[src/rtl/sar_adc_ctrl.sv]
// Sequencer for the successive-approximation ADC: sample phase, one binary-search trial per clock, result strobe.
// Define SAR_ADC_CTRL_GO_SYNC_EN to pass `go` through a two-flop synchronizer before edge detection.
module sar_adc_ctrl #(
  parameter int NBITS         = 5,
  parameter int SAMPLE_CYCLES = 2
) (
  input  logic             clk,
  input  logic             rst_n,
  input  logic             go,
  input  logic             cont,
  input  logic             cmp,
  output logic             sample,
  output logic [NBITS-1:0] dac_code,
  output logic [NBITS-1:0] result,
  output logic             valid,
  output logic             busy
);

  localparam int               IDX_W    = (NBITS > 1) ? $clog2(NBITS) : 1;
  localparam logic [1:0]       S_IDLE   = 2'd0;
  localparam logic [1:0]       S_SAMPLE = 2'd1;
  localparam logic [1:0]       S_CONV   = 2'd2;
  localparam logic [1:0]       S_DONE   = 2'd3;
  localparam logic [3:0]       CNT_LOAD = 4'(SAMPLE_CYCLES - 1);
  localparam logic [IDX_W-1:0] IDX_TOP  = IDX_W'(NBITS - 1);
  localparam logic [NBITS-1:0] MSB_CODE = NBITS'(1) << (NBITS - 1);

  logic [1:0]       state_q, state_d;
  logic [3:0]       cnt_q, cnt_d;
  logic [IDX_W-1:0] idx_q, idx_d;
  logic [NBITS-1:0] code_q, code_d;
  logic [NBITS-1:0] result_q, result_d;
  logic             go_prev_q;
  logic             go_s;
  logic             go_rise;
  logic [NBITS-1:0] trial_bit;
  logic [NBITS-1:0] next_bit;
  logic [NBITS-1:0] decided;

`ifdef SAR_ADC_CTRL_GO_SYNC_EN
  logic [1:0] go_sync_q;

  always_ff @(posedge clk or negedge rst_n) begin
    if (!rst_n) go_sync_q <= '0;
    else        go_sync_q <= {go_sync_q[0], go};
  end

  assign go_s = go_sync_q[1];
`else
  assign go_s = go;
`endif

  assign go_rise   = go_s & ~go_prev_q;
  assign trial_bit = NBITS'(1) << idx_q;
  assign next_bit  = trial_bit >> 1;
  // Bits below the trial bit are always 0, so clearing the trial bit is the whole reject case.
  assign decided   = cmp ? code_q : (code_q & ~trial_bit);

  always_comb begin
    state_d  = state_q;
    cnt_d    = cnt_q;
    idx_d    = idx_q;
    code_d   = code_q;
    result_d = result_q;
    case (state_q)
      S_IDLE: begin
        code_d = '0;
        if (go_rise) begin
          cnt_d   = CNT_LOAD;
          state_d = S_SAMPLE;
        end
      end
      S_SAMPLE: begin
        if (cnt_q == 4'd0) begin
          state_d = S_CONV;
          idx_d   = IDX_TOP;
          code_d  = MSB_CODE;
        end else begin
          cnt_d = cnt_q - 4'd1;
        end
      end
      S_CONV: begin
        if (idx_q != '0) begin
          code_d = decided | next_bit;
          idx_d  = idx_q - IDX_W'(1);
        end else begin
          result_d = decided;
          code_d   = '0;
          state_d  = S_DONE;
        end
      end
      S_DONE: begin
        code_d = '0;
        if (cont) begin
          cnt_d   = CNT_LOAD;
          state_d = S_SAMPLE;
        end else begin
          state_d = S_IDLE;
        end
      end
      default: state_d = S_IDLE;
    endcase
  end

  always_ff @(posedge clk or negedge rst_n) begin
    if (!rst_n) begin
      state_q   <= S_IDLE;
      cnt_q     <= '0;
      idx_q     <= '0;
      code_q    <= '0;
      result_q  <= '0;
      go_prev_q <= 1'b0;
    end else begin
      state_q   <= state_d;
      cnt_q     <= cnt_d;
      idx_q     <= idx_d;
      code_q    <= code_d;
      result_q  <= result_d;
      go_prev_q <= go_s;
    end
  end

  assign sample   = (state_q == S_SAMPLE);
  assign valid    = (state_q == S_DONE);
  assign busy     = (state_q != S_IDLE);
  assign dac_code = code_q;
  assign result   = result_q;

endmodule

[config.mk]
export PLATFORM = ihp-sg13g2
export DESIGN_NAME = sar_adc_ctrl
export DESIGN_NICKNAME = d
export VERILOG_FILES = /design/src/rtl/sar_adc_ctrl.sv
export SDC_FILE = /design/constraint.sdc
export NUM_CORES = 1
export LEC_CHECK = 0
export ABC_CLOCK_PERIOD_IN_PS = 1900
export BUFFER_PORTS_ARGS = -buffer_cell sg13g2_buf_2
export CORE_AREA = 18 18 81 84
export DETAILED_ROUTE_END_ITERATION = 16
export DIE_AREA = 0 0 99 102
export PLACE_DENSITY = 0.68
export SYNTH_ARGS = -nofsm -noshare
export SYNTH_HDL_FRONTEND = slang
export SYNTH_SLANG_ARGS = --single-unit
[constraint.sdc]
create_clock -name clk -period 1.9 [get_ports clk]
set_input_delay 0.285 -clock clk [delete_from_list [all_inputs] [get_ports clk]]
set_output_delay 0.285 -clock clk [all_outputs]
set_load 0.01 [all_outputs]
# Word level (Yosys, flattened, before mapping)

Cells that the tools add are included.

Logic and storage cells: 51
Register bits: 20
Output and inout bits: 13
Input bits: 5

Equality and inequality tests: 9
Shifts and indexed selects: 1
Add/sub/neg operators: 2
Muxes and demuxes: 16
Reductions and logical operators: 11
Bitwise gates (word level): 6

Operator list:

| operator            | count |
|---|---|
| $mux 5              | 3 |
| $pmux 5 s3          | 1 |
| $mux 4              | 3 |
| $pmux 4 s3          | 1 |
| $ne 2x2->1 const B  | 5 |
| $pmux 2 s4          | 1 |
| $mux 2              | 3 |
| $mux 3              | 2 |
| $pmux 3 s2          | 1 |
| $reduce_and 3->1    | 2 |
| $reduce_bool 3->1   | 2 |
| $and 5x5->5         | 1 |
| $not 5->5           | 1 |
| $or 5x4->5          | 1 |
| $shl 1x3->5 const A | 1 |
| $eq 2x2->1 const B  | 2 |
| $logic_not 4->1     | 1 |
| $reduce_and 4->1    | 1 |
| $reduce_bool 2->1   | 2 |
| $sub 4x1->4 const B | 1 |
| $sub 3x1->3 const B | 1 |
| $eq 2x1->1 const B  | 1 |
| $logic_not 2->1     | 1 |
| $ne 2x1->1 const B  | 1 |
| other kinds (5)     | 6 |

# Longest topological paths before layout

Gate-level depths: netlist (run 1).

Depth in word-level cells: 7
Gate-level depth with buffers: 5
Depth with buffers taken out: 4

# Least setup slack after synthesis (run 1)

No wires, ideal clock.

Path kind: flip-flop to flip-flop
Start point: register state_q[0]
End point: register cnt_q[1]
Required time: 1.772 ns
Path buffers: 1
Arrival: 0.733 ns
Stages on the path, launching flop included: 6
Clock period less this slack: 0.861 ns
Library setup time: 0.128 ns
Path slack: 1.039 ns
Cell sequence: dfrbpq_1 > buf_8 > nor2b_2 > nor2b_2 > a22oi_1 > o21ai_1

Longest elaborated chain between the ends: 3
Elaborated cells on any way between the ends: 9
Those cells by class: 5 x eq/ne; 1 x mux; 3 x reduce/logical

Ends and longest elaborated chain:

| item                                                             | line | text |
|---|---|---|
| from (decl)                                                      | 28   | `logic [1:0] state_q, state_d;` |
| from (signal assigned)                                           | 114  | `state_q <= state_d;` |
| $eq 2x1->1 (*)                                                   | n/a  |  |
| via sample                                                       | 12   | `output logic sample,` |
| $ne 2x2->1 (no source line) or $reduce_bool 3->1 (tied branches) | n/a  |  |
| $reduce_and 4->1 (no source line)                                | n/a  |  |
| to (signal assigned)                                             | 115  | `cnt_q <= cnt_d;` |
| to (decl)                                                        | 29   | `logic [3:0] cnt_q, cnt_d;` |

The timed path passes the listed nets; every way through them passes the cells marked *.
A chain may end at the register's enable or synchronous reset.

# Worst setup path after layout (run 1)

Start point: register state_q[0]
End point: register cnt_q[1]

Longest elaborated chain between the ends: 3
Elaborated cells on any way between the ends: 9
Those cells by class: 5 x eq/ne; 1 x mux; 3 x reduce/logical

Ends and longest elaborated chain:

| item                                                             | line | text |
|---|---|---|
| $eq 2x1->1 (tied with other cells)                               | 65   | `case (state_q)` |
| $ne 2x2->1 (no source line) or $reduce_bool 3->1 (tied branches) | n/a  |  |
| $reduce_and 4->1 (no source line)                                | n/a  |  |

Several ways; a longest one is shown, not always the timed one.

==> impl_results.html, run 1 <==
<table>
<tr><th>Metric</th><th>Value</th></tr>
<tr><th colspan="2">Outcome</th></tr>
<tr><td>Run status</td><td>complete, no violations</td></tr>
<tr><th colspan="2">Global routing</th></tr>
<tr><td>First-pass GRT wire length</td><td>4716 microns</td></tr>
<tr><td>Number of antenna violations at the first check in global routing</td><td>0</td></tr>
<tr><td>GRT Residual Overflow</td><td>0</td></tr>
<tr><td>Largest net degree at the start of global routing</td><td>9</td></tr>
<tr><td>Via count of the first global-routing pass</td><td>798</td></tr>
<tr><td>Global-route total usage across every layer</td><td>0.04422</td></tr>
<tr><th colspan="2">Timing</th></tr>
<tr><td>Number of failing hold endpoints at the final stage</td><td>0</td></tr>
<tr><td>Final worst-path cycle share</td><td>0.5408</td></tr>
<tr><td>Worst hold margin</td><td>0.1850 ns</td></tr>
<tr><td>Highest clock rate</td><td>973.1 MHz</td></tr>
<tr><td>Slew at the pin closest to its max-slew limit</td><td>0.2710 ns</td></tr>
<tr><td>Count of pins over their slew limit</td><td>0</td></tr>
<tr><td>Smallest setup slack after layout</td><td>0.8724 ns</td></tr>
<tr><td>RSZ-0062 raised after global routing</td><td>no</td></tr>
<tr><td>Tmin final</td><td>1.028 ns</td></tr>
<tr><td>Final clock skew</td><td>0.003046 ns</td></tr>
<tr><td>Max-slew headroom at the worst pin</td><td>0.8919</td></tr>
<tr><td>Pins over their fanout limit</td><td>0</td></tr>
<tr><td>Count of endpoints failing setup in the final report</td><td>0</td></tr>
<tr><td>Setup TNS</td><td>0 ns</td></tr>
<tr><th colspan="2">Die</th></tr>
<tr><td>Ports placed on the boundary</td><td>18</td></tr>
<tr><td>Tap cell instance count</td><td>0</td></tr>
<tr><td>Core region area</td><td>4010 sq um</td></tr>
<tr><td>Die H</td><td>102 microns</td></tr>
<tr><td>Area of the die</td><td>10100 sq um</td></tr>
<tr><td>Count of standard-cell rows</td><td>17</td></tr>
<tr><td>Initial standard-cell utilization of the core</td><td>0.4421</td></tr>
<tr><td>Die width</td><td>99 microns</td></tr>
<tr><th colspan="2">Critical path</th></tr>
<tr><td>Kind of critical path</td><td>flop to flop</td></tr>
<tr><td>Maximum net fanout on the critical path</td><td>8</td></tr>
<tr><td>Reg-to-reg critical path startpoint</td><td>state_q[0]$_DFFE_PN0P_</td></tr>
<tr><td>Data arrival time at the worst-slack endpoint</td><td>1.09 ns</td></tr>
<tr><td>Internal reg-to-reg setup slack</td><td>0.87 ns</td></tr>
<tr><td>Kind of capture point of the worst setup path</td><td>flop</td></tr>
<tr><td>Sort of element at the start of the critical path</td><td>flop</td></tr>
<tr><td>Endpoint of the most critical register-to-register path</td><td>cnt_q[1]$_DFFE_PN0P_</td></tr>
<tr><td>Required time of the critical path</td><td>1.96 ns</td></tr>
<tr><td>Count of cells along the worst register-to-register path</td><td>5</td></tr>
<tr><th colspan="2">Layout</th></tr>
<tr><td>Layout fillers</td><td>235</td></tr>
<tr><td>Area growth from synthesis to final layout</td><td>11.98%</td></tr>
<tr><td>Fraction of layout instances using a drive strength above 1</td><td>0.2248</td></tr>
<tr><td>Antenna diodes</td><td>0</td></tr>
<tr><td>Multi-input combinational cell area</td><td>720.3 sq um</td></tr>
<tr><td>Final core occ</td><td>0.4950</td></tr>
<tr><td>FF/Latch Area</td><td>979.8 sq um</td></tr>
<tr><td>Net total in the final layout</td><td>136</td></tr>
<tr><th colspan="2">Clock network</th></tr>
<tr><td>Number of gates resized after cts</td><td>0</td></tr>
<tr><td>Clk sinks</td><td>20</td></tr>
<tr><td>Clock latency reported for the late side of the worst-skew pair</td><td>0.19 ns</td></tr>
<tr><td>Post-CTS setup repair buffer count</td><td>0</td></tr>
<tr><td>Total clock buffers created by CTS</td><td>5</td></tr>
<tr><td>Deepest clock path buffer count</td><td>2</td></tr>
<tr><td>Cell at the root of the clock tree</td><td>sg13g2_buf_2</td></tr>
<tr><td>Clock transition at the registers of the reported paths</td><td>0.05 ns</td></tr>
<tr><td>CTS HTree Levels</td><td>2</td></tr>
<tr><td>Hold-fix buffers at CTS</td><td>0</td></tr>
<tr><td>Clock tree from TritonCTS</td><td>done</td></tr>
<tr><th colspan="2">Worst hold path</th></tr>
<tr><td>Kind of path behind the tightest hold check</td><td>input pin to flop</td></tr>
<tr><td>Critical hold path startpoint</td><td>go</td></tr>
<tr><td>Worst min-delay path endpoint</td><td>go_prev_q$_DFF_PN0_</td></tr>
<tr><td>Worst hold path stage count</td><td>1</td></tr>
<tr><th colspan="2">Logic synthesis</th></tr>
<tr><td>Average instance area after synthesis</td><td>17.21 sq um</td></tr>
<tr><td>Most common library cells after synthesis</td><td>20 x sg13g2_dfrbpq_1, 11 x sg13g2_nand2_1, 10 x sg13g2_o21ai_1</td></tr>
<tr><td>Sequential area share after synthesis</td><td>0.5527</td></tr>
<tr><td>Synthesized Nets</td><td>108</td></tr>
<tr><td>YS warnings</td><td>1</td></tr>
<tr><td>Most frequent cell after synthesis</td><td>sg13g2_dfrbpq_1</td></tr>
<tr><td>Flip-flop cell with the highest count after synthesis</td><td>sg13g2_dfrbpq_1</td></tr>
<tr><td>Number of distinct standard cells referenced by the synthesized netlist</td><td>22</td></tr>
<tr><td>Mapped cell area</td><td>1773 sq um</td></tr>
<tr><td>Yosys top cell area share</td><td>0.5527</td></tr>
<tr><td>Largest cells by area after synthesis</td><td>sg13g2_dfrbpq_1 55%, sg13g2_o21ai_1 5.1%, sg13g2_nand2_1 4.5%</td></tr>
<tr><td>Synth Register Bits</td><td>20</td></tr>
<tr><td>Gate count after technology mapping</td><td>103</td></tr>
<tr><td>Cell type with the highest aggregate area in the netlist</td><td>sg13g2_dfrbpq_1</td></tr>
<tr><th colspan="2">Power and ir drop</th></tr>
<tr><td>Reported leakage power</td><td>0.1358 uW</td></tr>
<tr><td>Ratio of total power to cell area</td><td>719.6 nW/um^2</td></tr>
<tr><td>Peak supply drop</td><td>3932 uV</td></tr>
<tr><td>Overall power</td><td>1428 uW</td></tr>
<tr><th colspan="2">Detailed routing</th></tr>
<tr><td>Final Routed Wirelength</td><td>2818 microns</td></tr>
<tr><td>Post-route DRC</td><td>0</td></tr>
<tr><td>Post-route antenna net violation count</td><td>0</td></tr>
<tr><td>DR WL/cell</td><td>21.84 microns</td></tr>
<tr><td>Violation count after the first detailed-routing iteration</td><td>35</td></tr>
<tr><td>Drt first pass iters</td><td>4</td></tr>
<tr><td>Number of vias per cell</td><td>5.814</td></tr>
<tr><td>Vias post-DR</td><td>750</td></tr>
<tr><th colspan="2">Flow run</th></tr>
<tr><td>Max cap viols</td><td>0</td></tr>
<tr><th colspan="2">Placement</th></tr>
<tr><td>Port buffer count</td><td>17</td></tr>
<tr><td>Worst slack after detailed placement</td><td>0.9038 ns</td></tr>
<tr><td>Routability-driven placement congestion ratio</td><td>0.4355</td></tr>
<tr><td>Post-DP HPWL</td><td>2270 microns</td></tr>
</table>
==> cell families after synthesis <==
kind of cell / count (synthesis) / share of synthesized area
AO/OA/AOI/OAI: 27 / 0.1555
XOR/XNOR: 1 / 0.008189
buffers and inverters: 10 / 0.04094
flip-flops: 20 / 0.5527
multiplexers: 3 / 0.03173
AND/OR/NAND/NOR: 42 / 0.2109
==> how the worst max path moves through the flow <==
stage / start / end / slack, ns / cells past startpoint
finish: state_q[0]$_DFFE_PN0P_ / cnt_q[1]$_DFFE_PN0P_ / 0.87 / 5
global route: state_q[0]$_DFFE_PN0P_ / cnt_q[1]$_DFFE_PN0P_ / 0.80 / 5
CTS: state_q[0]$_DFFE_PN0P_ / valid / 0.86 / 3
detailed placement: state_q[0]$_DFFE_PN0P_ / cnt_q[1]$_DFFE_PN0P_ / 0.90 / 5
global placement: state_q[0]$_DFFE_PN0P_ / cnt_q[1]$_DFFE_PN0P_ / 0.91 / 5
floorplan: state_q[0]$_DFFE_PN0P_ / cnt_q[1]$_DFFE_PN0P_ / 1.04 / 5
==> per-layer routing <==
layer,vias to the layer above,global-route usage,wire (microns)
Metal5,-,0,0
Metal4,0,0,18
Metal3,6,0.06280,1117
Metal2,330,0.1199,1682
Metal1,414,-,-
==> sequential cells by signal, summed over array words and instances, names as in the netlist <==
signal	flops
idx_q	3
go_prev_q	1
result	5
cnt_q	4
dac_code	5
state_q	2
==> power breakdown <==
group	total (uW)	internal (uW)	switching, uW
registers	843	760	82.7
logic	452	220	231
clock network	134	52.2	81.7
total	1430	1030	396
==> stage by stage <==
stage                     instances  cell area [sq um]
after floorplan                 103               1773
after global placement          124               1940
after detailed placement        124               1940
after CTS                       129               1985
after global routing            129               1985
final                           129               1985
==> worst max-delay path: stages (launching register included) <==
cell and delay, ns:
sg13g2_dfrbpq_1 0.23, sg13g2_nor2b_2 0.14, sg13g2_buf_1 0.16, sg13g2_nor2b_2 0.20
sg13g2_a22oi_1 0.12, sg13g2_o21ai_1 0.05
==> layout make-up <==
| cell class | instances | share of cell area |
|---|---|---|
| flip-flops and latches | 20 | 0.4936 |
| multi-input cells | 73 | 0.3629 |
| repair buffers | 22 | 0.09598 |
| inverters | 9 | 0.02468 |
| clock buffers | 5 | 0.02285 |
==> cell usage in the layout, fill, tap and decap left out <==
cell type	count
sg13g2_a21o_1	6
sg13g2_a21oi_1	8
sg13g2_a21oi_2	1
sg13g2_a22oi_1	2
sg13g2_and2_1	2
sg13g2_buf_1	5
sg13g2_buf_2	22
sg13g2_dfrbpq_1	20
sg13g2_inv_1	9
sg13g2_mux2_1	2
sg13g2_mux2_2	1
sg13g2_nand2_1	11
sg13g2_nand2_2	1
sg13g2_nand2b_1	8
sg13g2_nand3_1	1
sg13g2_nor2_1	7
sg13g2_nor2b_1	1
sg13g2_nor2b_2	3
sg13g2_nor3_1	4
sg13g2_nor4_2	1
sg13g2_o21ai_1	10
sg13g2_or2_1	3
sg13g2_xnor2_1	1
(Power assumes the default switching activity.)
==> inputs of run 2 (changes only) <==
--- a/config.mk
+++ b/config.mk
@@ -5,12 +5,12 @@
 export SDC_FILE = /design/constraint.sdc
 export NUM_CORES = 1
 export LEC_CHECK = 0
-export ABC_CLOCK_PERIOD_IN_PS = 1900
+export ABC_CLOCK_PERIOD_IN_PS = 800
 export BUFFER_PORTS_ARGS = -buffer_cell sg13g2_buf_2
 export CORE_AREA = 18 18 81 84
 export DETAILED_ROUTE_END_ITERATION = 16
 export DIE_AREA = 0 0 99 102
-export PLACE_DENSITY = 0.68
+export PLACE_DENSITY = 0.71
 export SYNTH_ARGS = -nofsm -noshare
 export SYNTH_HDL_FRONTEND = slang
 export SYNTH_SLANG_ARGS = --single-unit
==> constraint.sdc (replaced) <==
create_clock -name clk -period 0.8 [get_ports clk]
set_input_delay 0.12 -clock clk [delete_from_list [all_inputs] [get_ports clk]]
set_output_delay 0.12 -clock clk [all_outputs]
set_load 0.01 [all_outputs]
==> impl_results.html, run 2 (synthesized netlist as in run 1, its figures left out) <==
<table>
<tr><th>Metric</th><th>Value</th></tr>
<tr><th colspan="2">Outcome</th></tr>
<tr><td>Run status</td><td>complete, but fails checks</td></tr>
<tr><td>Failing checks</td><td>negative setup slack</td></tr>
<tr><th colspan="2">Layout</th></tr>
<tr><td>Fraction of layout instances using a drive strength above 1</td><td>0.3875</td></tr>
<tr><td>Most common cell after layout, fill and taps aside</td><td>sg13g2_buf_2</td></tr>
<tr><td>Commonest cells after routing, fill and taps aside</td><td>35 x sg13g2_buf_2, 18 x sg13g2_buf_1, 15 x sg13g2_dfrbpq_1, 10 x sg13g2_nand2_1, 10 x sg13g2_o21ai_1</td></tr>
<tr><td>Final core occ</td><td>0.5891</td></tr>
<tr><td>Area growth from synthesis to final layout</td><td>33.27%</td></tr>
<tr><td>Antenna diodes</td><td>0</td></tr>
<tr><td>Net total in the final layout</td><td>165</td></tr>
<tr><th colspan="2">Timing</th></tr>
<tr><td>Count of endpoints failing setup in the final report</td><td>7</td></tr>
<tr><td>Highest clock rate</td><td>1178 MHz</td></tr>
<tr><td>Tmin final</td><td>0.8491 ns</td></tr>
<tr><td>RSZ-0062 raised after global routing</td><td>yes</td></tr>
<tr><td>Worst hold margin</td><td>0.1264 ns</td></tr>
<tr><td>Count of pins over their slew limit</td><td>0</td></tr>
<tr><td>Pins over their fanout limit</td><td>0</td></tr>
<tr><td>Setup TNS</td><td>-0.1691 ns</td></tr>
<tr><td>Final clock skew</td><td>0.006327 ns</td></tr>
<tr><td>Max-slew headroom at the worst pin</td><td>0.9504</td></tr>
<tr><td>Smallest setup slack after layout</td><td>-0.04914 ns</td></tr>
<tr><td>Final worst-path cycle share</td><td>1.061</td></tr>
<tr><td>Slew at the pin closest to its max-slew limit</td><td>0.1243 ns</td></tr>
<tr><td>Number of failing hold endpoints at the final stage</td><td>0</td></tr>
<tr><th colspan="2">Clock network</th></tr>
<tr><td>Clock transition at the registers of the reported paths</td><td>0.06 ns</td></tr>
<tr><td>CTS HTree Levels</td><td>2</td></tr>
<tr><td>Cell at the root of the clock tree</td><td>sg13g2_buf_2</td></tr>
<tr><td>Total clock buffers created by CTS</td><td>5</td></tr>
<tr><td>Clock tree from TritonCTS</td><td>done</td></tr>
<tr><td>Deepest clock path buffer count</td><td>2</td></tr>
<tr><td>Clock latency reported for the late side of the worst-skew pair</td><td>0.19 ns</td></tr>
<tr><td>Clk sinks</td><td>20</td></tr>
<tr><th colspan="2">Critical path</th></tr>
<tr><td>Kind of critical path</td><td>flop to flop</td></tr>
<tr><td>Kind of capture point of the worst setup path</td><td>flop</td></tr>
<tr><td>Reg-to-reg critical path startpoint</td><td>cnt_q[3]$_DFFE_PN0P_</td></tr>
<tr><td>Sort of element at the start of the critical path</td><td>flop</td></tr>
<tr><td>Endpoint of the most critical register-to-register path</td><td>dac_code[2]$_DFFE_PN0P_</td></tr>
<tr><td>Required time of the critical path</td><td>0.88 ns</td></tr>
<tr><td>Maximum net fanout on the critical path</td><td>5</td></tr>
<tr><td>Count of cells along the worst register-to-register path</td><td>5</td></tr>
<tr><td>Internal reg-to-reg setup slack</td><td>-0.05 ns</td></tr>
<tr><td>Data arrival time at the worst-slack endpoint</td><td>0.93 ns</td></tr>
<tr><th colspan="2">Detailed routing</th></tr>
<tr><td>Metal2 wire length</td><td>1987 microns</td></tr>
<tr><td>Violation count after the first detailed-routing iteration</td><td>46</td></tr>
<tr><td>Final Routed Wirelength</td><td>3314 microns</td></tr>
<tr><td>Post-route DRC</td><td>0</td></tr>
<tr><td>Routed wire length on Metal3</td><td>1202 microns</td></tr>
<tr><td>Drt first pass iters</td><td>4</td></tr>
<tr><td>Vias post-DR</td><td>888</td></tr>
<tr><td>Top metal layer carrying routed signals</td><td>Metal5</td></tr>
<tr><td>Post-route antenna net violation count</td><td>0</td></tr>
<tr><td>Detail Route Metal4 WL</td><td>119 microns</td></tr>
<tr><td>DR WL/cell</td><td>20.71 microns</td></tr>
<tr><td>Number of vias per cell</td><td>5.550</td></tr>
<tr><th colspan="2">Die</th></tr>
<tr><td>Ports placed on the boundary</td><td>18</td></tr>
<tr><td>Die width</td><td>99 microns</td></tr>
<tr><td>Core region area</td><td>4010 sq um</td></tr>
<tr><td>Count of standard-cell rows</td><td>17</td></tr>
<tr><td>Initial standard-cell utilization of the core</td><td>0.4421</td></tr>
<tr><td>Tap cell instance count</td><td>0</td></tr>
<tr><td>Area of the die</td><td>10100 sq um</td></tr>
<tr><td>Die H</td><td>102 microns</td></tr>
<tr><th colspan="2">Placement</th></tr>
<tr><td>Post-DP HPWL</td><td>2505 microns</td></tr>
<tr><td>Port buffer count</td><td>17</td></tr>
<tr><td>Routability-driven placement congestion ratio</td><td>0.4355</td></tr>
<tr><th colspan="2">Power and ir drop</th></tr>
<tr><td>Proportion of power drawn by the clock network</td><td>0.092</td></tr>
<tr><td>Seq pwr share</td><td>0.491</td></tr>
<tr><td>Reported leakage power</td><td>0.1152 uW</td></tr>
<tr><td>Ratio of total power to cell area</td><td>1680 nW/um^2</td></tr>
<tr><td>Combinational share of power</td><td>0.416</td></tr>
<tr><td>Internal power</td><td>2837 uW</td></tr>
<tr><td>Overall power</td><td>3970 uW</td></tr>
<tr><td>Net Switching</td><td>1133 uW</td></tr>
<tr><td>Peak supply drop</td><td>7933 uV</td></tr>
<tr><td>Switching Fraction</td><td>0.2854</td></tr>
<tr><th colspan="2">Global routing</th></tr>
<tr><td>Via count of the first global-routing pass</td><td>888</td></tr>
<tr><td>Largest net degree at the start of global routing</td><td>9</td></tr>
<tr><td>First-pass GRT wire length</td><td>5371 microns</td></tr>
<tr><td>Global-route total usage across every layer</td><td>0.04954</td></tr>
<tr><td>GRT Residual Overflow</td><td>0</td></tr>
<tr><td>Number of antenna violations at the first check in global routing</td><td>0</td></tr>
<tr><th colspan="2">Worst hold path</th></tr>
<tr><td>Worst min-delay path endpoint</td><td>result[0]$_DFFE_PN0P_</td></tr>
<tr><td>Kind of path behind the tightest hold check</td><td>input pin to flop</td></tr>
<tr><td>Worst hold path stage count</td><td>3</td></tr>
<tr><td>Critical hold path startpoint</td><td>cmp</td></tr>
<tr><th colspan="2">Flow run</th></tr>
<tr><td>Max cap viols</td><td>0</td></tr>
</table>
## run 2: worst max-delay path, cell delays in order, from the launching register on
cell and delay (ns):
sg13g2_dfrbpq_1 0.20, sg13g2_nor4_2 0.13, sg13g2_buf_2 0.13, sg13g2_nand2b_2 0.11
sg13g2_o21ai_1 0.05, sg13g2_a21o_1 0.11
## run 2: worst max path at each step
| stage | from | end | slack [ns] | cells after the start |
|---|---|---|---|---|
| 2_1_floorplan | state_q[0]$_DFFE_PN0P_ | cnt_q[1]$_DFFE_PN0P_ | -0.06 | 5 |
| 3_3_place_gp | cnt_q[3]$_DFFE_PN0P_ | idx_q[1]$_DFFE_PN0P_ | -0.04 | 4 |
| 3_5_place_dp | cnt_q[3]$_DFFE_PN0P_ | idx_q[1]$_DFFE_PN0P_ | -0.10 | 4 |
| 4_1_cts | cnt_q[1]$_DFFE_PN0P_ | idx_q[1]$_DFFE_PN0P_ | -0.04 | 5 |
| 5_1_grt | state_q[0]$_DFFE_PN0P_ | sample | -0.1 | 3 |
| 6_report | cnt_q[3]$_DFFE_PN0P_ | dac_code[2]$_DFFE_PN0P_ | -0.05 | 5 |
## run 2: routing by layer
metal   vias up  global-route usage
Metal5        -                   0
Metal2      392              0.1425
Metal4        2                   0
Metal1      473                   -
Metal3       21             0.06392
## run 2: power by group through the flow
stage | clock, uW | combinational (uW) | sequential [uW]
detailed placement | 0 | 1370 | 1950
global placement | 0 | 1320 | 1940
finish | 366 | 1650 | 1950
CTS | 374 | 1460 | 1940
floorplan | 0 | 764 | 2010
global route | 419 | 1830 | 1980
## run 2: final cells by class
type                            count  area [sq um]
Timing Repair Buffer               51         489.9
Inverter                            9         48.99
Multi-Input combinational cell     73         774.7
Sequential cell                    20         988.8
Fill cell                         225          1647
Clock buffer                        7         59.88
## run 2: timing repair
item | CTS | global route
pin swaps | 3 | 8
endpoints found under the setup margin | 17 | 21
setup buffers | 6 | 1
resized for setup | 8 | 16
hold endpoints to repair | 0 | 1
hold buffers | 0 | 1
## run 2: per-stage QoR
step           area [sq um]  setup slack (ns)  instances
2_1_floorplan          1776          -0.05514        103
3_3_place_gp           2116          -0.04006        145
3_5_place_dp           2116           -0.1001        145
4_1_cts                2252          -0.03647        158
5_1_grt                2362          -0.09929        160
6_report               2362          -0.04914        160
